<file path="config.mk">
export PLATFORM = asap7
export DESIGN_NAME = ex_alu_stage
export DESIGN_NICKNAME = d
export VERILOG_FILES = /design/src/rtl/ex_alu_stage.sv
export SDC_FILE = /design/constraint.sdc
export NUM_CORES = 1
export LEC_CHECK = 0
export BUFFER_PORTS_ARGS = -buffer_cell BUFx4_ASAP7_75t_R
export CORE_MARGIN = 1.5
export CORE_UTILIZATION = 45
export CORNER = BC
export DETAILED_ROUTE_END_ITERATION = 8
export PLACE_DENSITY = 0.68
export SYNTH_ARGS = -nofsm -noshare
export SYNTH_HDL_FRONTEND = slang
export SYNTH_SLANG_ARGS = --single-unit
</file>
<file path="constraint.sdc">
# times in ps, capacitances in fF
create_clock -name clk -period 533 [get_ports clk]
set_clock_uncertainty 5 [all_clocks]
set_input_delay 53.3 -clock clk [delete_from_list [all_inputs] [get_ports clk]]
set_output_delay 53.3 -clock clk [all_outputs]
set_load 0.5 [all_outputs]
</file>
<file path="src/rtl/ex_alu_stage.sv">
// rtl/ex_alu_stage.sv - MIPS execute stage: operand forwarding, ALU, iterative multiplier
module ex_alu_stage (
  input  logic        clk,
  input  logic        reset,
  input  logic        flush,
  input  logic        in_valid,
  output logic        in_ready,
  input  logic [3:0]  in_aluOp,
  input  logic [4:0]  in_rs,
  input  logic [4:0]  in_rt,
  input  logic [4:0]  in_rd,
  input  logic [31:0] in_rsData,
  input  logic [31:0] in_rtData,
  input  logic [31:0] in_imm,
  input  logic        in_useImm,
  input  logic [1:0]  in_memOp,
  input  logic        in_memWrite,
  input  logic        in_regWrite,
  input  logic [4:0]  exmem_rd,
  input  logic [4:0]  memwb_rd,
  input  logic        exmem_regWrite,
  input  logic        memwb_regWrite,
  input  logic [31:0] exmem_result,
  input  logic [31:0] memwb_result,
  output logic        out_valid,
  output logic [31:0] aluResult,
  output logic [31:0] address,
  output logic [31:0] dataIn,
  output logic [1:0]  memOp,
  output logic        writeEnable,
  output logic [4:0]  out_rd,
  output logic        out_regWrite
);

  typedef enum logic {IDLE, MUL} state_t;

  localparam logic [3:0] OP_ADD = 4'd0;
  localparam logic [3:0] OP_SUB = 4'd1;
  localparam logic [3:0] OP_AND = 4'd2;
  localparam logic [3:0] OP_OR  = 4'd3;
  localparam logic [3:0] OP_XOR = 4'd4;
  localparam logic [3:0] OP_SLT = 4'd5;
  localparam logic [3:0] OP_SLL = 4'd6;
  localparam logic [3:0] OP_SRL = 4'd7;
  localparam logic [3:0] OP_SRA = 4'd8;
  localparam logic [3:0] OP_MUL = 4'd9;
  localparam logic [1:0] MEM_NONE = 2'b11;

  state_t      state;
  logic [4:0]  mul_cnt;
  logic [31:0] mul_a;
  logic [31:0] mul_b;
  logic [31:0] mul_acc;
  logic [31:0] mul_din;
  logic [31:0] mul_next;
  logic [4:0]  mul_rd;
  logic [1:0]  mul_memop;
  logic        mul_memwr;
  logic        mul_regwr;

  logic [31:0] fwd_rs;
  logic [31:0] fwd_rt;
  logic [31:0] op_b;
  logic [31:0] alu_res;

  assign in_ready = (state == IDLE);
  assign address  = aluResult;
  assign op_b     = in_useImm ? in_imm : fwd_rt;

  // Forwarding: EX/MEM beats MEM/WB; register 0 is never forwarded
  always_comb begin
    fwd_rs = in_rsData;
    fwd_rt = in_rtData;
    if (exmem_regWrite && (exmem_rd != 5'd0) && (exmem_rd == in_rs))
      fwd_rs = exmem_result;
    else if (memwb_regWrite && (memwb_rd != 5'd0) && (memwb_rd == in_rs))
      fwd_rs = memwb_result;
    if (exmem_regWrite && (exmem_rd != 5'd0) && (exmem_rd == in_rt))
      fwd_rt = exmem_result;
    else if (memwb_regWrite && (memwb_rd != 5'd0) && (memwb_rd == in_rt))
      fwd_rt = memwb_result;
  end

  // Single-cycle ALU; MUL and unused opcodes yield 0 here
  always_comb begin
    alu_res = 32'd0;
    case (in_aluOp)
      OP_ADD:  alu_res = fwd_rs + op_b;
      OP_SUB:  alu_res = fwd_rs - op_b;
      OP_AND:  alu_res = fwd_rs & op_b;
      OP_OR:   alu_res = fwd_rs | op_b;
      OP_XOR:  alu_res = fwd_rs ^ op_b;
      OP_SLT:  alu_res = {31'd0, ($signed(fwd_rs) < $signed(op_b))};
      OP_SLL:  alu_res = fwd_rs << op_b[4:0];
      OP_SRL:  alu_res = fwd_rs >> op_b[4:0];
      OP_SRA:  alu_res = $unsigned($signed(fwd_rs) >>> op_b[4:0]);
      default: alu_res = 32'd0;
    endcase
  end

  // One shift-add step: add the shifted multiplicand when the current multiplier bit is set
  assign mul_next = mul_acc + (mul_b[0] ? mul_a : 32'd0);

  // Stage FSM: flush beats accept/completion; bubbles keep result, store data and rd
  always_ff @(posedge clk) begin
    if (reset) begin
      state        <= IDLE;
      mul_cnt      <= 5'd0;
      mul_a        <= 32'd0;
      mul_b        <= 32'd0;
      mul_acc      <= 32'd0;
      mul_din      <= 32'd0;
      mul_rd       <= 5'd0;
      mul_memop    <= MEM_NONE;
      mul_memwr    <= 1'b0;
      mul_regwr    <= 1'b0;
      out_valid    <= 1'b0;
      aluResult    <= 32'd0;
      dataIn       <= 32'd0;
      memOp        <= MEM_NONE;
      writeEnable  <= 1'b0;
      out_rd       <= 5'd0;
      out_regWrite <= 1'b0;
    end else if (flush) begin
      state        <= IDLE;
      mul_cnt      <= 5'd0;
      out_valid    <= 1'b0;
      memOp        <= MEM_NONE;
      writeEnable  <= 1'b0;
      out_regWrite <= 1'b0;
    end else begin
      case (state)
        IDLE: begin
          if (in_valid && (in_aluOp == OP_MUL)) begin
            state        <= MUL;
            mul_cnt      <= 5'd0;
            mul_a        <= fwd_rs;
            mul_b        <= op_b;
            mul_acc      <= 32'd0;
            mul_din      <= fwd_rt;
            mul_rd       <= in_rd;
            mul_memop    <= in_memOp;
            mul_memwr    <= in_memWrite;
            mul_regwr    <= in_regWrite;
            out_valid    <= 1'b0;
            memOp        <= MEM_NONE;
            writeEnable  <= 1'b0;
            out_regWrite <= 1'b0;
          end else if (in_valid) begin
            out_valid    <= 1'b1;
            aluResult    <= alu_res;
            dataIn       <= fwd_rt;
            memOp        <= in_memOp;
            writeEnable  <= in_memWrite;
            out_rd       <= in_rd;
            out_regWrite <= in_regWrite;
          end else begin
            out_valid    <= 1'b0;
            memOp        <= MEM_NONE;
            writeEnable  <= 1'b0;
            out_regWrite <= 1'b0;
          end
        end
        MUL: begin
          if (mul_cnt == 5'd31) begin
            state        <= IDLE;
            mul_cnt      <= 5'd0;
            out_valid    <= 1'b1;
            aluResult    <= mul_next;
            dataIn       <= mul_din;
            memOp        <= mul_memop;
            writeEnable  <= mul_memwr;
            out_rd       <= mul_rd;
            out_regWrite <= mul_regwr;
          end else begin
            mul_cnt      <= mul_cnt + 5'd1;
            mul_acc      <= mul_next;
            mul_a        <= mul_a << 1;
            mul_b        <= mul_b >> 1;
            out_valid    <= 1'b0;
            memOp        <= MEM_NONE;
            writeEnable  <= 1'b0;
            out_regWrite <= 1'b0;
          end
        end
        default: state <= IDLE;
      endcase
    end
  end

endmodule

</file>
<file path="asap7_excerpts/config.mk">
# From asap7/config.mk (excerpt)
# The design's config.mk overrides what is set with ?=.
export DONT_USE_CELLS          = *x1p*_ASAP7* *xp*_ASAP7*
export DONT_USE_CELLS          += SDF* ICG*
export IO_PLACER_H             ?= M4
export IO_PLACER_V             ?= M5
export MIN_ROUTING_LAYER       ?= M2
export MIN_CLK_ROUTING_LAYER   ?= M4
export MAX_ROUTING_LAYER       ?= M7
</file>
<file path="asap7_excerpts/tech.lef">
# From asap7/lef/asap7_tech_1x_201209.lef (excerpt)
LAYER M1
  TYPE ROUTING ;
  DIRECTION VERTICAL ;
  PITCH 0.036 ;
  WIDTH 0.018 ;
END M1
LAYER M2
  TYPE ROUTING ;
  DIRECTION HORIZONTAL ;
  WIDTH 0.018 ;
  PITCH 0.045 0.036 ;
END M2
LAYER M3
  TYPE ROUTING ;
  DIRECTION VERTICAL ;
  PITCH 0.036 ;
  WIDTH 0.018 ;
END M3
LAYER M4
  TYPE ROUTING ;
  DIRECTION HORIZONTAL ;
  PITCH 0.048 ;
  WIDTH 0.024 ;
END M4
LAYER M5
  TYPE ROUTING ;
  DIRECTION VERTICAL ;
  PITCH 0.048 ;
  WIDTH 0.024 ;
END M5
LAYER M6
  TYPE ROUTING ;
  DIRECTION HORIZONTAL ;
  PITCH 0.064 ;
  WIDTH 0.032 ;
END M6
LAYER M7
  TYPE ROUTING ;
  DIRECTION VERTICAL ;
  PITCH 0.064 ;
  WIDTH 0.032 ;
  TYPE ROUTING ;
  DIRECTION VERTICAL ;
END M7
# From asap7/lef/asap7sc7p5t_28_R_1x_220121a.lef (excerpt)
SITE asap7sc7p5t
  CLASS CORE ;
  SIZE 0.054 BY 0.270 ;
END asap7sc7p5t
</file>
<file path="asap7_excerpts/setRC.tcl">
# From asap7/setRC.tcl (excerpt)
# Resistance in kohm and capacitance in fF, per um of wire. Final timing uses extracted values instead.
set_layer_rc -layer M2 -resistance 4.62311E-02 -capacitance 1.84542E-01
set_layer_rc -layer M3 -resistance 3.63251E-02 -capacitance 1.53955E-01
set_layer_rc -layer M4 -resistance 2.03083E-02 -capacitance 1.89434E-01
set_layer_rc -layer M5 -resistance 1.93005E-02 -capacitance 1.71593E-01
set_layer_rc -layer M6 -resistance 1.18619E-02 -capacitance 1.76146E-01
set_layer_rc -layer M7 -resistance 1.25311E-02 -capacitance 1.47030E-01
set_wire_rc -signal -resistance 3.23151E-02 -capacitance 1.73323E-01
set_wire_rc -clock -resistance 5.13971E-02 -capacitance 1.44549E-01
</file>
<file path="asap7_excerpts/cells.lib">
/* Parts of the Liberty data used for synthesis and timing (excerpt, values as in the source).
   Cells: for some kinds of gate, the type with the most total area after synthesis (run 1). Some
   cells of the worst setup path after synthesis (run 1) are included. Delay tables are given for
   some arcs of that path, cut to the rows and columns near its slews and loads. Of an arc's
   conditions, only those that set its delay on the path are kept. All files have the units and
   conditions of the first. Everything else is left out. */
/* asap7/lib/NLDM/asap7sc7p5t_AO_RVT_FF_nldm_211120.lib.gz */
library (asap7sc7p5t_AO_RVT_FF_nldm_211120) {
  delay_model : table_lookup;
  capacitive_load_unit (1,ff);
  leakage_power_unit : "1pW";
  time_unit : "1ps";
  voltage_unit : "1V";
  nom_temperature : 0;
  nom_voltage : 0.77;
  operating_conditions (PVT_0P77V_0C) {
    process : 1;
    temperature : 0;
    voltage : 0.77;
  }
  lu_table_template (delay_template_7x7_x1) {
    variable_1 : input_net_transition;
    variable_2 : total_output_net_capacitance;
  }
  cell (AO21x1_ASAP7_75t_R) {
    area : 0.08748;
    leakage_power () {
      value : 82.0151;
    }
    pin (Y) {
      direction : output;
      function : "(A1 * A2) + (B)";
    }
    pin (A1) {
      direction : input;
      capacitance : 0.620008;
    }
    pin (A2) {
      direction : input;
      capacitance : 0.634173;
    }
    pin (B) {
      direction : input;
      capacitance : 0.634463;
    }
  }
  cell (AO32x1_ASAP7_75t_R) {
    area : 0.11664;
    pin (Y) {
      direction : output;
      function : "(A1 * A2 * A3) + (B1 * B2)";
      timing () {
        related_pin : "A1";
        timing_sense : positive_unate;
        timing_type : combinational;
        when : "(A2 * A3 * B1 * !B2)";
        cell_rise (delay_template_7x7_x1) {
          index_1 ("10, 20, 40");
          index_2 ("0.72, 1.44, 2.88");
          values ( \
            "17.7853, 20.4058, 24.8874", \
            "20.4568, 23.0728, 27.5614", \
            "24.1797, 26.8398, 31.4093" \
          );
        }
      }
    }
    pin (A1) {
      direction : input;
      capacitance : 0.555933;
    }
    pin (A2) {
      direction : input;
      capacitance : 0.469737;
    }
    pin (A3) {
      direction : input;
      capacitance : 0.517448;
    }
    pin (B1) {
      direction : input;
      capacitance : 0.485909;
    }
    pin (B2) {
      direction : input;
      capacitance : 0.443089;
    }
  }
}
/* asap7/lib/NLDM/asap7sc7p5t_INVBUF_RVT_FF_nldm_220122.lib.gz */
library (asap7sc7p5t_INVBUF_RVT_FF_nldm_211120) {
  cell (BUFx2_ASAP7_75t_R) {
    area : 0.0729;
    leakage_power () {
      value : 86.9786;
    }
    pin (Y) {
      direction : output;
      function : "A";
    }
    pin (A) {
      direction : input;
      capacitance : 0.577042;
    }
  }
}
/* asap7/lib/NLDM/asap7sc7p5t_OA_RVT_FF_nldm_211120.lib.gz */
library (asap7sc7p5t_OA_RVT_FF_nldm_211120) {
  lu_table_template (delay_template_7x7_x1) {
    variable_1 : input_net_transition;
    variable_2 : total_output_net_capacitance;
  }
  cell (OA211x2_ASAP7_75t_R) {
    area : 0.11664;
    leakage_power () {
      value : 109.87;
    }
    pin (Y) {
      direction : output;
      function : "(A1 * B * C) + (A2 * B * C)";
    }
    pin (A1) {
      direction : input;
      capacitance : 0.541166;
    }
    pin (A2) {
      direction : input;
      capacitance : 0.570419;
    }
    pin (B) {
      direction : input;
      capacitance : 0.437017;
    }
    pin (C) {
      direction : input;
      capacitance : 0.447261;
    }
  }
  cell (OA21x2_ASAP7_75t_R) {
    area : 0.10206;
    pin (Y) {
      direction : output;
      function : "(A1 * B) + (A2 * B)";
      timing () {
        related_pin : "A2";
        timing_sense : positive_unate;
        timing_type : combinational;
        cell_fall (delay_template_7x7_x1) {
          index_1 ("5, 10, 20");
          index_2 ("1.44, 2.88");
          values ( \
            "16.8908, 19.3758", \
            "18.2879, 20.7219", \
            "21.2878, 23.7336" \
          );
        }
      }
    }
    pin (A1) {
      direction : input;
      capacitance : 0.618357;
    }
    pin (A2) {
      direction : input;
      capacitance : 0.64849;
    }
    pin (B) {
      direction : input;
      capacitance : 0.636321;
    }
  }
}
/* asap7/lib/NLDM/asap7sc7p5t_SIMPLE_RVT_FF_nldm_211120.lib.gz */
library (asap7sc7p5t_SIMPLE_RVT_FF_nldm_250407) {
  lu_table_template (delay_template_7x7) {
    variable_1 : input_net_transition;
    variable_2 : total_output_net_capacitance;
  }
  cell (AND3x1_ASAP7_75t_R) {
    area : 0.08748;
    pin (Y) {
      direction : output;
      function : "(A * B * C)";
      timing () {
        related_pin : "C";
        timing_sense : positive_unate;
        timing_type : combinational;
        cell_rise (delay_template_7x7) {
          index_1 ("5, 10, 20");
          index_2 ("0.72, 1.44");
          values ( \
            "17.1344, 19.7394", \
            "17.804, 20.4043", \
            "19.0026, 21.6116" \
          );
        }
      }
    }
    pin (A) {
      direction : input;
      capacitance : 0.653322;
    }
    pin (B) {
      direction : input;
      capacitance : 0.612447;
    }
    pin (C) {
      direction : input;
      capacitance : 0.645417;
    }
  }
  cell (FAx1_ASAP7_75t_R) {
    area : 0.20412;
    pin (CON) {
      direction : output;
      function : "(!A * !B) + (!A * !CI) + (!B * !CI)";
      timing () {
        related_pin : "B";
        timing_sense : negative_unate;
        timing_type : combinational;
        when : "(!A * CI)";
        cell_rise (delay_template_7x7) {
          index_1 ("5, 10, 20");
          index_2 ("1.44, 2.88");
          values ( \
            "18.8182, 26.2972", \
            "20.2073, 27.7432", \
            "23.1567, 30.7468" \
          );
        }
      }
    }
    pin (SN) {
      direction : output;
      function : "(A * B * !CI) + (A * !B * CI) + (!A * B * CI) + (!A * !B * !CI)";
    }
    pin (A) {
      direction : input;
      capacitance : 2.04328;
    }
    pin (B) {
      direction : input;
      capacitance : 2.24198;
    }
    pin (CI) {
      direction : input;
      capacitance : 1.65129;
    }
  }
  cell (NAND2x1_ASAP7_75t_R) {
    area : 0.08748;
    cell_leakage_power : 73.0228;
    leakage_power () {
      value : 73.0228;
    }
    pin (Y) {
      direction : output;
      function : "(!A) + (!B)";
    }
    pin (A) {
      direction : input;
      capacitance : 1.07898;
    }
    pin (B) {
      direction : input;
      capacitance : 1.08055;
    }
  }
}
/* asap7/lib/NLDM/asap7sc7p5t_SEQ_RVT_FF_nldm_220123.lib */
library (asap7sc7p5t_SEQ_RVT_FF_nldm_220123) {
  lu_table_template (delay_template_7x7) {
    variable_1 : input_net_transition;
    variable_2 : total_output_net_capacitance;
  }
  cell (DFFHQNx1_ASAP7_75t_R) {
    area : 0.2916;
    leakage_power () {
      value : 150.698;
    }
    pin (QN) {
      direction : output;
      function : "IQN";
      timing () {
        related_pin : "CLK";
        timing_sense : non_unate;
        timing_type : rising_edge;
        cell_fall (delay_template_7x7) {
          index_1 ("5, 10");
          index_2 ("0.72, 1.44");
          values ( \
            "32.221, 35.789", \
            "33.746, 37.3171" \
          );
        }
      }
    }
    pin (CLK) {
      direction : input;
      capacitance : 0.52201;
    }
    pin (D) {
      direction : input;
      capacitance : 0.62135;
    }
    ff (IQN,IQNN) {
      clocked_on : "CLK";
      next_state : "!D";
    }
  }
}
</file>
# Word-level counts from Yosys, hierarchy flattened
# Cells that the tools add are included.
# Widths: inputs -> output; s select.
# totals
regBits	217
output_inout_bits	107
word_cells	113
# classes
addsub	4
magnitude_cmp	1
eq_ne	19
shifts	3
muxes	50
bitwise	5
reduce_logical	14
# op_table
op	count
$mux 32	18
$pmux 32 s2	5
$pmux 32 s9	1
$add 32x32->32	2
$and 32x32->32	1
$lt 32x32->1	1
$or 32x32->32	1
$shl 32x5->32	1
$shr 32x5->32	1
$sshr 32x5->32	1
$sub 32x32->32	1
$xor 32x32->32	1
$mux 5	5
$eq 5x5->1	4
$pmux 5 s2	2
$eq 4x3->1 const B	4
$mux 1	11
$reduce_bool 5->1	2
$eq 4x2->1 const B	2
$eq 4x4->1 const B	2
$pmux 1 s2	4
$logic_and 1x1->1	7
$mux 2	3
$ne 2x2->1 const B	3
10 further kinds	13

# Longest topological paths before layout
# Gate-level depths: netlist (run 1).
# depth
depth_word	11
ltp_mapped	25
ltp_nobuf	22

# Worst setup path after synthesis (run 1)
# OpenSTA, ideal clock, no wires.
# synth_timing
kind	reg-to-reg
from	register mul_b[0]
to	register aluResult[28] (netlist: address[28])
setup_ps	15.2
t_arrival_ps	564.4
required_ps	512.8
path_slack_ps	-51.6
path_stages_with_launch	25
period_less_slack_ps	584.6
cell_sequence	DFFHQNx1 BUFx2 BUFx2 BUFx2 BUFx2 BUFx2 BUFx2 BUFx2 OR3x1 FAx1 INVx1 OA21x2 OA21x2 OA21x2 OAI22x1 AO32x1 AO32x1 AO32x1 AO21x1 AO21x1 AO22x1 AND4x1 OR3x1 AND3x1 AO222x2
# synth_via
elab_chain_cells	4
# synth_rtl
element	line_no	rtl
from (decl)	52	logic [31:0] mul_b;
from (signal assigned)	138	mul_b <= op_b;
from (signal assigned)	179	mul_b <= mul_b >> 1;
$mux 32	102	assign mul_next = mul_acc + (mul_b[0] ? mul_a : 32'd0);
$add 32x32->32	102	
$mux 32	165	if (mul_cnt == 5'd31) begin
$pmux 32 s2	132	case (state)
to (signal assigned)	151	aluResult <= alu_res;
to (signal assigned)	169	aluResult <= mul_next;
to (decl)	26	output logic [31:0] aluResult,
# Every way passes these cells. The select of a mux whose other input is x is not followed.
# A chain may end at the register's enable or synchronous reset.

# Final worst setup path (run 1)
# layout_timing
from	input exmem_rd[4]
to	register aluResult[31] (netlist: address[31])
# layout_via
elab_chain_cells	10
word_cells_on_any_way	21
classes_between	add/sub (2); eq/ne (2); shift (3); mux (7); bitwise (3); reduce/logical (4)
# layout_rtl
element	line_no	rtl
from (decl)	19	input logic [4:0] exmem_rd,
$reduce_bool 5->1	74, 78	
$logic_and 1x1->1	74, 78	
$logic_and 1x1->1	78	if (exmem_regWrite && (exmem_rd != 5'd0) && (exmem_rd == in_rt))
$mux 32	78	
$mux 32	68	assign op_b = in_useImm ? in_imm : fwd_rt;
$sub 32x32->32 (tied with other cells)	89	OP_SUB: alu_res = fwd_rs - op_b;
$pmux 32 s9 (*)	87	case (in_aluOp)
$mux 32 (*)	149	end else if (in_valid) begin
$mux 32 (*)	134	if (in_valid && (in_aluOp == OP_MUL)) begin
$pmux 32 s2 (*)	132	
# Mark *: on every way between the ends. The rest lies on a longest branch, timed or not. The select of a mux whose other input is x is not followed.

# The excerpt's cells in the synthesized netlist (run 1)
# synth_cell_usage
cell	count	total_area_um2
DFFHQNx1	217	63.277
AO21x1	345	30.181
OA211x2	214	24.961
NAND2x1	236	20.645
OA21x2	198	20.208
BUFx2	273	19.902
AND3x1	169	14.784
AO32x1	46	5.365
FAx1	3	0.612
types not in the excerpt (40)	1541	171.825
all cells	3242	371.761

# Cell delays on the worst setup path before layout (run 1)
# OpenSTA, ideal clock, no wires.
# synth_launch
kind	reg-to-reg
launch_clk_at_ps	0.0
# synth_arcs
cell	pins	edge_in_out	in_slew_ps	output_load_fF	arc_delay_ps	t_out_ps
DFFHQNx1	CLK->QN	rise->fall	0.0	0.58	30.0	30.0
BUFx2	A->Y	fall->fall	12.0	5.10	20.8	50.8
BUFx2	A->Y	fall->fall	15.7	9.09	26.8	77.6
BUFx2	A->Y	fall->fall	25.4	8.10	28.3	105.9
BUFx2	A->Y	fall->fall	23.2	9.49	29.5	135.4
BUFx2	A->Y	fall->fall	26.5	8.96	29.6	165.0
BUFx2	A->Y	fall->fall	25.3	9.11	29.5	194.6
BUFx2	A->Y	fall->fall	25.6	7.87	28.1	222.7
OR3x1	C->Y	fall->fall	22.7	2.85	29.4	252.1
FAx1	B->CON	fall->rise	19.2	1.77	24.6	276.7
INVx1	A->Y	rise->fall	39.1	1.87	14.5	291.3
OA21x2	A2->Y	fall->fall	17.9	0.65	19.3	310.6
OA21x2	A2->Y	fall->fall	6.7	0.65	16.0	326.6
OA21x2	A2->Y	fall->fall	6.7	2.32	18.9	345.5
OAI22x1	B2->Y	fall->rise	10.5	1.47	12.7	358.2
AO32x1	A1->Y	rise->rise	18.5	1.47	22.8	380.9
AO32x1	A1->Y	rise->rise	14.7	1.47	21.8	402.7
AO32x1	A1->Y	rise->rise	14.7	2.16	23.9	426.6
AO21x1	A1->Y	rise->rise	18.6	3.38	22.2	448.8
AO21x1	A1->Y	rise->rise	23.0	1.36	17.0	465.8
AO22x1	B1->Y	rise->rise	11.7	1.84	19.9	485.7
AND4x1	A->Y	rise->rise	15.8	1.84	25.9	511.6
OR3x1	B->Y	rise->rise	17.2	0.65	13.3	524.9
AND3x1	C->Y	rise->rise	6.6	1.17	19.0	543.9
AO222x2	A1->Y	rise->rise	12.1	0.62	20.6	564.4
# synth_path_end
t_arrival_ps	564.4
required_ps	512.8
path_slack_ps	-51.6

==> results.yml, run 1 <==
outcome:
  status: "complete, no violations"
logic_synthesis:
  synth.most_common_cell: "AO21x1"
  synth_cell_types: 49
  synth_compound_area_share_pct: 41.7
  synth_top_area_share_pct: 17.0
  avgSynthCellArea_um2: 0.115
  ys_top_cells_by_count: "AO21x1 (345), BUFx2 (273), NAND2x1 (236)"
  yosysTopAreaCell: "DFFHQNx1"
  synth-adder-area-share_pct: 2.95
  synth_area_um2: 372
  ys.flop_type: "DFFHQNx1"
  yosysWarnings: 1
  synth_comb_area_leader: "compound AO/OA/AOI/OAI gates"
  synth-simple-area-share_pct: 25.6
  async_reset_ff_share_pct: 0
  syn_inst: 3242
  ys_seq_area_share_pct: 17.0
  yosys_register_bits: 217
  synth_fp_nets: 3445
  synth_area_leaders: "DFFHQNx1 (17%), AO21x1 (8.1%), OA211x2 (6.7%), NAND2x1 (5.6%), AOI211x1 (5.5%)"
  synth-xor-area-share_pct: 4.62
critical_path:
  required_ps: 577
  cp-end-kind: "flop"
  crit_type: "in2reg"
  critPathMaxFanout: 12
  arrival_ps: 532
  worstSetupStartpointType: "input pin"
power:
  p_switching_uw: 874
  ir_drop_v: 0.00285
  clockPowerShare_pct: 21.9
  power.internal_uw: 1480
  power.leakage_uw: 0.291
  p_seq_share_pct: 28.0
  sw_frac_of_total_pct: 37.2
  power_density_nw_per_um2: 5530
  combPwrFrac_pct: 50.0
global_routing:
  grt_first_pass_wirelength_um: 18100
  grt_usage_pct: 14.4
  grt_pass1_vias: 29100
  grt-ovfl-total: 0
  grt_max_degree: 104
drt:
  vias_per_cell: 9.03
  wl_um: 12700
  via_count: 34800
  dr.first_iter.drc_count: 925
  drcViolationCount: 0
  ant_nets: 0
  wl_per_cell_um: 3.30
  drt-pass1-iter-count: 5
die:
  num_rows: 106
  ios: 307
  die_w_um: 31.7
  initial_core_util_pct: 45.2
  die_height_um: 31.7
  core_region_area_um2: 822
  fp.dieArea_um2: 1010
layout:
  antenna_cells: 0
  area_growth_pct: 14.2
  utilization_pct: 51.7
  final_area_um2: 425
  nets: 3786
  drive_gt1_share_pct: 46.6
clocking:
  clock-sinks: 217
  post_cts_resize_count: 0
  path_clk_slew_ps: 14
  root_buffer: "BUFx8"
  clk_path_buf_depth: 3
  post_cts.repair.setup_buffers: 0
  htree_num_levels: 1
  holdBufCountCts: 0
  cts_tree: "done"
  clkLatencyLatePin_ps: 67
  cts_buffers: 15
placement:
  port-buffer-count: 306
  postPlaceCellArea_um2: 419
  hpwlAfterDp_um: 10300
  gp_congestion: 0.685
timing:
  fmax_mhz: 2050
  hold_viol: 0
  slew_headroom_pct: 35.0
  slew_viol_final: 0
  worst_pin_slew_ps: 208
  post-route-min-period_ps: 489
  grt_setup_unrepaired: "false"
  setup_viol: 0
  finalCritPeriodShare_pct: 91.7
min_path:
  worst_hold_path_type: "in2reg"
run:
  cap_viol_max_count: 0
per-stage QoR:
step,hold slack (ps),power [µW],setup TNS (ps),worst slack (ps),std cells
after floorplan,32.9,1510,-14.7,-13.0,3242
after global placement,34.0,1830,-9.81,-7.50,3832
after detailed placement,33.8,1830,-18.0,-12.0,3832
after CTS,2.36,2330,0,54.4,3857
after global routing,4.79,2390,0,37.9,3857
final,7.52,2350,0,44.4,3857
area by class of cell:
| type | count | area, µm² |
|---|---|---|
| Fill cell | 4460 | 397 |
| Multi-Input combinational cell | 2538 | 278 |
| Sequential cell | 217 | 63.3 |
| Timing Repair Buffer | 614 | 60.3 |
| Inverter | 197 | 8.68 |
| Tap cell | 266 | 7.76 |
| Clock buffer | 20 | 4.87 |
| Clock inverter | 5 | 1.28 |
placed cells by master, fill, tap and decap left out, types with 9 or more instances in the layout:
cell type / count
NAND3x1: 10
MAJx2: 79
OA211x2: 214
INVx1: 194
NAND2x1: 234
AND5x1: 9
OA31x2: 26
OA21x2: 198
NOR2x1: 85
OAI21x1: 90
AND3x1: 169
OR3x1: 132
AOI211x1: 117
OR4x1: 28
AND2x2: 211
AOI22x1: 20
AO31x2: 9
OAI22x1: 30
DFFHQNx1: 215
AND4x1: 20
BUFx3: 271
XOR2x2: 22
BUFx16f: 12
AO21x1: 344
AO32x1: 46
BUFx4: 306
BUFx6f: 37
OR5x1: 10
AO221x1: 72
OR2x2: 125
OA22x2: 25
XNOR2x2: 85
AOI21x1: 72
critical path: stages:
cell and delay [ps]:
BUFx4 18, BUFx3 13, XNOR2x2 20, AND5x1 33, BUFx6f 15, NAND2x1 11
BUFx6f 21, BUFx3 20, OAI22x1 15, OAI21x1 14, MAJx2 24, MAJx2 22
AOI211x1 18, OA211x2 28, OAI21x1 12, AOI21x1 13, OAI21x1 10, AO21x1 22
FAx1 40, INVx1 12, AO22x2 19, AOI21x1 6, OA211x2 25, OA21x2 14
AO31x2 15, AOI221x1 11
routing by layer:
layer	up-vias	GRT usage (%)	wire length, µm
M7	-	0	0
M6	0	0	21
M5	28	2.68	421
M4	398	7.33	2200
M3	3098	28.3	5830
M2	18800	32.1	4240
M1	12500	-	-
worst paths after layout:
check                           depth (start not counted)                   from  slack (ps)                  endpoint
worst max-delay path                                   26            exmem_rd[4]          44  address[31]$_SDFFE_PP0P_
worst min-delay path                                    2               in_rd[2]           8    mul_rd[2]$_SDFFE_PP0P_
worst max register to register                         17  mul_b[0]$_SDFFE_PP0P_          76  address[24]$_SDFFE_PP0P_
worst min register to register                          1  mul_b[5]$_SDFFE_PP0P_          34     mul_b[5]$_SDFFE_PP0P_
power groups by stage:
stage | clock [µW] | combinational [µW] | sequential (µW)
4_1_cts | 515 | 1160 | 659
3_3_place_gp | 0 | 1150 | 678
3_5_place_dp | 0 | 1150 | 678
2_1_floorplan | 0 | 837 | 676
6_report | 515 | 1180 | 659
5_1_grt | 534 | 1200 | 659
cells by family (layout without fill, tap and decap cells):
family | count (synthesis) | after routing
AO/OA/AOI/OAI | 1297 | 1297
XOR/XNOR | 107 | 107
flip-flops | 217 | 217
AND/OR/NAND/NOR | 1052 | 1052
buffers and inverters | 487 | 836
adder cells (fa/ha/maj) | 82 | 82
flip-flops by register name, summed over array words and instances (netlist names), 2 cells and up:
signal     count
mul_b         32
mul_memop      2
out_rd         5
mul_din       32
memOp          2
address       32
mul_cnt        5
mul_a         32
dataIn        32
mul_acc       32
mul_rd         5
(Power assumes the default switching activity.)
==> inputs of run 2 (changes only) <==
--- a/config.mk
+++ b/config.mk
@@ -5,6 +5,7 @@
 export SDC_FILE = /design/constraint.sdc
 export NUM_CORES = 1
 export LEC_CHECK = 0
+export ABC_AREA = 1
 export BUFFER_PORTS_ARGS = -buffer_cell BUFx4_ASAP7_75t_R
 export CORE_MARGIN = 1.5
 export CORE_UTILIZATION = 45
==> run 2 against run 1 <==
Critical path depth is 2 higher. Fmax is 5.0% higher. Hold slack got worse by 4.3 ps. Register-to-register slack better by 68 ps. Critical path type unchanged. Largest cell class unchanged. Largest power group unchanged.
==> results.yml, run 2 <==
global_routing:
  grt-ovfl-total: 0
  grt_pass1_vias: 30100
  grt_first_pass_wirelength_um: 18500
  grt_max_degree: 101
  grt_usage_pct: 13.9
drt:
  wl_um: 12900
  via_count: 34900
  vias_per_cell: 8.08
  routed-wl-m4_um: 2000
  ant_nets: 0
  drcViolationCount: 0
  m2Wirelength_um: 4550
  drt-pass1-iter-count: 4
  route.m3.wl_um: 5880
  wl_per_cell_um: 2.99
  dr.first_iter.drc_count: 686
power:
  ir_drop_v: 0.00284
  power_density_nw_per_um2: 5430
  power.leakage_uw: 0.295
min_path:
  worst_hold_path_type: "in2reg"
layout:
  area_growth_pct: 11.6
  fillers: 4877
  final_common_cell: "OAI21x1"
  final_cells: 4315
  final_area_um2: 447
  nets: 4235
  antenna_cells: 0
  final_cell_mix: "OAI21x1 (464), NOR2x1 (432), NAND2x1 (429)"
  drive_gt1_share_pct: 29.7
timing:
  fmax_mhz: 2150
  slew_headroom_pct: 22.1
  worst_pin_slew_ps: 249
  setup_viol: 0
  slew_viol_final: 0
  post-route-min-period_ps: 465
  hold_slack_ps: 3.25
  tns_ps: 0
  finalCritPeriodShare_pct: 87.3
  grt_setup_unrepaired: "false"
  hold_viol: 0
placement:
  port-buffer-count: 306
  gp_congestion: 0.712
  hpwlAfterDp_um: 10800
  dp.cells: 4291
  postPlaceCellArea_um2: 441
clocking:
  htree_num_levels: 1
  clkLatencyLatePin_ps: 69
  cts_buffers: 14
  clk_path_buf_depth: 3
  path_clk_slew_ps: 22
  root_buffer: "BUFx8"
  post_cts.repair.setup_buffers: 0
  clock-sinks: 217
  cts_tree: "done"
logic_synthesis:
  synth_fp_nets: 3941
  ys_top_cells_by_count: "OAI21x1 (464), INVx1 (434), NOR2x1 (433)"
  synth_top_area_share_pct: 15.8
  syn_inst: 3738
  async_reset_ff_share_pct: 0
  ys_seq_area_share_pct: 15.8
  yosys_register_bits: 217
  synth_area_leaders: "DFFHQNx1 (16%), OAI21x1 (14%), AOI21x1 (12%), NOR2x1 (9.5%), NAND2x1 (9.4%)"
  yosysWarnings: 1
  avgSynthCellArea_um2: 0.107
  ys.flop_type: "DFFHQNx1"
  yosysTopAreaCell: "DFFHQNx1"
  synth.most_common_cell: "OAI21x1"
  synth_cell_types: 45
  synth_area_um2: 401
critical_path:
  crit_type: "in2reg"
  slowest_stage: "FAx1"
  cp-end-kind: "flop"
  crit_buf_inv: 3
  arrival_ps: 511
  critPathMaxFanout: 25
  cpMostUsedCell: "NOR2x1"
  required_ps: 579
  cp_top_family: "simple AND/OR/NAND/NOR gates"
  worstSetupStartpointType: "input pin"
  critPathMaxStageDelay_ps: 31
die:
  num_rows: 110
  ios: 307
  die_height_um: 32.8
  die_w_um: 32.8
  core_region_area_um2: 885
  initial_core_util_pct: 45.2
  fp.dieArea_um2: 1080
run:
  cap_viol_max_count: 0
outcome:
  status: "complete, no violations"
==> run 2: cell count changes after synthesis, moves of 68 or more <==
cell      before  now
OAI21x1       90  464
NOR2x1        85  433
OR3x1        134    3
NAND2x1      236  429
AO21x1       345  250
AOI21x1       72  428
AND3x1       169   67
BUFx2        273  186
INVx1        196  434
OR2x2        125   33
MAJx2         79   11
AO221x1       73    5
OA211x2      214   86
AOI211x1     117   18
==> run 2: layer usage <==
| layer | vias to the layer above | share of wire, % | GRT usage (%) |
|---|---|---|---|
| M3 | 2666 | 46 | 26.6 |
| M4 | 289 | 16 | 5.39 |
| M5 | 6 | 3.6 | 3.04 |
| M1 | 13000 | - | - |
| M6 | 2 | 0.031 | 0 |
| M7 | - | 0.0078 | 0 |
| M2 | 18900 | 35 | 33.0 |
==> run 2: power by group <==
| part | total (µW) | internal, µW | leakage, µW | switching, µW |
|---|---|---|---|---|
| clock | 539 | 292 | 0.00573 | 247 |
| sequential | 653 | 641 | 0.0355 | 12.0 |
| combinational | 1230 | 485 | 0.254 | 748 |
| total | 2430 | 1420 | 0.295 | 1010 |
==> run 2: final cells by class <==
cell class | instances | area (µm²) | area share [%]
tap | 276 | 8.05 | 1.80
multi-input combinational | 2840 | 298 | 66.7
timing repair buffer | 514 | 51.5 | 11.5
sequential | 217 | 63.3 | 14.2
inverter | 445 | 19.8 | 4.42
clock inverter | 3 | 0.642 | 0.143
clock buffer | 20 | 5.42 | 1.21
==> run 2: final timing paths <==
| kind | start | end | slack (ps) | cells past startpoint |
|---|---|---|---|---|
| worst max register to register | mul_b[0]$_SDFFE_PP0P_ | address[26]$_SDFFE_PP0P_ | 144 | 17 |
| worst min register to register | mul_memop[0]$_SDFFE_PP1P_ | mul_memop[0]$_SDFFE_PP1P_ | 29 | 1 |
| worst min-delay path | in_rd[3] | mul_rd[3]$_SDFFE_PP0P_ | 3 | 2 |
| worst max-delay path | exmem_rd[0] | address[31]$_SDFFE_PP0P_ | 68 | 28 |
==> run 2: timing repair <==
item,in CTS,in global routing
endpoints found under the hold margin,0,1
resized for setup,0,0
hold buffers,0,1
==> run 2: cell families after synthesis <==
kind of cell | synth area share (%)
buffers and inverters | 9.70
and+or+nand+nor | 27.4
AOI/OAI and AO/OA | 42.8
xor gates and xnor gates | 3.81
adders and majority gates | 0.513
DFF | 15.8
==> run 2: stage by stage <==
stage / utilization [%] / setup WS (ps) / power (µW)
2_1_floorplan: - / 39.1 / 1590
3_3_place_gp: 49.8 / 14.3 / 1880
3_5_place_dp: 49.8 / 11.8 / 1890
4_1_cts: 50.5 / 79.3 / 2410
5_1_grt: 50.5 / 55.6 / 2480
6_report: 50.5 / 67.6 / 2430
==> inputs of run 3 (changes only) <==
--- a/config.mk
+++ b/config.mk
@@ -11,7 +11,7 @@
 export CORE_UTILIZATION = 45
 export CORNER = BC
 export DETAILED_ROUTE_END_ITERATION = 8
-export PLACE_DENSITY = 0.68
+export PLACE_DENSITY = 0.65
 export SYNTH_ARGS = -nofsm -noshare
 export SYNTH_HDL_FRONTEND = slang
 export SYNTH_SLANG_ARGS = --single-unit
==> constraint.sdc (replaced) <==
# times in ps, capacitances in fF
create_clock -name clk -period 450 [get_ports clk]
set_clock_uncertainty 5 [all_clocks]
set_input_delay 45 -clock clk [delete_from_list [all_inputs] [get_ports clk]]
set_output_delay 45 -clock clk [all_outputs]
set_load 0.5 [all_outputs]
==> run 3 against run 2 <==
The run now ends with slew limit unresolved. Core utilization is 2.7 points higher. Final area increased by 5.3%. Die area unchanged. Count of clock-buffer cells in the layout rose by 2. First-iteration DRC count decreased by 27%. Routed wire length up 2.2%. Clock power rose by 13%. Setup slack lost 58 ps. Cell count rose by 6.2%. Critical path depth grew 1. Critical path type unchanged.
==> results.yml, run 3 (same netlist as run 2, synthesis figures left out) <==
outcome:
  status: "finished, violations left"
  violations: "slew limit"
clocking:
  clkLatencyLatePin_ps: 66
  cts_tree: "done"
  clock-sinks: 217
  post_cts_resize_count: 0
  cts_buffers: 14
  root_buffer: "BUFx8"
  htree_num_levels: 1
  path_clk_slew_ps: 13
  post_cts.repair.setup_buffers: 0
  holdBufCountCts: 7
  clk_path_buf_depth: 3
layout:
  seqCellArea_um2: 63.3
  nets: 4502
  utilization_pct: 53.2
  area_growth_pct: 17.5
  antenna_cells: 0
  final_common_cell: "OAI21x1"
  multi_input_comb_area_um2: 299
  drive_gt1_share_pct: 34.1
  final_cell_mix: "OAI21x1 (464), NOR2x1 (432), NAND2x1 (429)"
  fillers: 4913
run:
  cap_viol_max_count: 0
global_routing:
  grt_max_degree: 124
  grt_usage_pct: 14.3
  grt_first_pass_wirelength_um: 19000
  grt-ovfl-total: 0
  grt_pass1_vias: 30700
critical_path:
  rrSetupSlack_ps: 72
  critPathMaxStageDelay_ps: 30
  worstSetupStartpointType: "input pin"
  critPathMaxFanout: 18
  arrival_ps: 487
  rr_worst_depth: 17
  r2r-start: "mul_b[0]$_SDFFE_PP0P_"
  cp-end-kind: "flop"
  reg2reg_to: "address[26]$_SDFFE_PP0P_"
  required_ps: 496
  slowest_stage: "FAx1"
  crit_type: "in2reg"
drt:
  wl_um: 13200
  ant_nets: 0
  wl_per_cell_um: 2.88
  vias_per_cell: 7.82
  dr.first_iter.drc_count: 503
  drt-pass1-iter-count: 6
  drcViolationCount: 0
  via_count: 35800
power:
  ir_drop_v: 0.00339
  power.leakage_uw: 0.317
  power_density_nw_per_um2: 6270
min_path:
  worst_hold_path_type: "in2reg"
  holdPathEnd: "mul_memop[0]$_SDFFE_PP1P_"
  hold_start: "in_memOp[0]"
  holdPathStages: 4
die:
  core_region_area_um2: 885
  initial_core_util_pct: 45.2
  fp.dieArea_um2: 1080
  die_w_um: 32.8
  ios: 307
  num_rows: 110
  die_height_um: 32.8
timing:
  slew_headroom_pct: -0.550
  slew_viol_final: 8
  setup_viol: 0
  finalCritPeriodShare_pct: 97.9
  fmax_mhz: 2270
  grt_setup_unrepaired: "false"
  hold_viol: 0
  post-route-min-period_ps: 440
  worst_pin_slew_ps: 322
  fin_ws_ps: 9.57
placement:
  post-place-ws_ps: -43.8
  port-buffer-count: 306
  gp_congestion: 0.712
  hpwlAfterDp_um: 11200
-- run 3: cell types whose count changed in the layout (fill, tap and decap cells not counted), moves of 2 or more --
cell,change
BUFx3,+253
BUFx6f,+8
BUFx12,-2
BUFx2,+9
-- run 3: cell type report --
cell class,count,share of cell area (%)
well taps,276,1.71
flip-flops and latches,217,13.5
repair buffers,781,16.0
clock inverters,2,0.0929
inverters,445,4.20
multi-input cells,2840,63.4
clock buffers,22,1.12
-- run 3: metrics by stage --
stage | instances | cell area, µm² | power (µW) | hold slack, ps | setup TNS [ps]
global route | 4583 | 471 | 3030 | 1.84 | 0
floorplan | 3738 | 401 | 1890 | 27.9 | -33.1
finish | 4583 | 471 | 2950 | 5.95 | 0
detailed placement | 4552 | 464 | 2350 | 29.2 | -685
CTS | 4583 | 471 | 2940 | 0.318 | 0
global placement | 4552 | 464 | 2340 | 28.8 | -598
-- run 3: worst max-delay path by stage --
stage / slack [ps] / end / start / cells past startpoint
after global routing: 1 / address[31]$_SDFFE_PP0P_ / exmem_rd[0] / 29
after CTS: 25 / address[31]$_SDFFE_PP0P_ / exmem_rd[0] / 29
after global placement: -38 / address[31]$_SDFFE_PP0P_ / exmem_rd[0] / 29
final: 10 / address[31]$_SDFFE_PP0P_ / exmem_rd[0] / 29
after detailed placement: -44 / address[31]$_SDFFE_PP0P_ / exmem_rd[0] / 29
after floorplan: -32 / address[31]$_SDFFE_PP0P_ / memwb_rd[4] / 28
-- run 3: power breakdown --
group	leakage [µW]	internal, µW	total [µW]	switching [µW]
registers	0.0355	761	774	13.3
clock network	0.00537	327	607	280
logic	0.276	660	1570	911
total	0.317	1750	2950	1210
-- run 3: routing by layer --
layer,vias to the layer above,wire [µm],GRT usage (%)
M7,-,0,0
M6,2,9,0
M5,10,450,3.02
M4,234,1960,5.66
M3,2529,6160,28.1
M2,19500,4610,32.7
M1,13500,-,-
-- run 3: critical path, delay by kind of cell --
family                     cells  cell delay, ps
adders and majority gates      1              30
AOI/OAI and AO/OA             10             121
xor gates and xnor gates       2              47
and+or+nand+nor               12             160
buffers and inverters          4              69
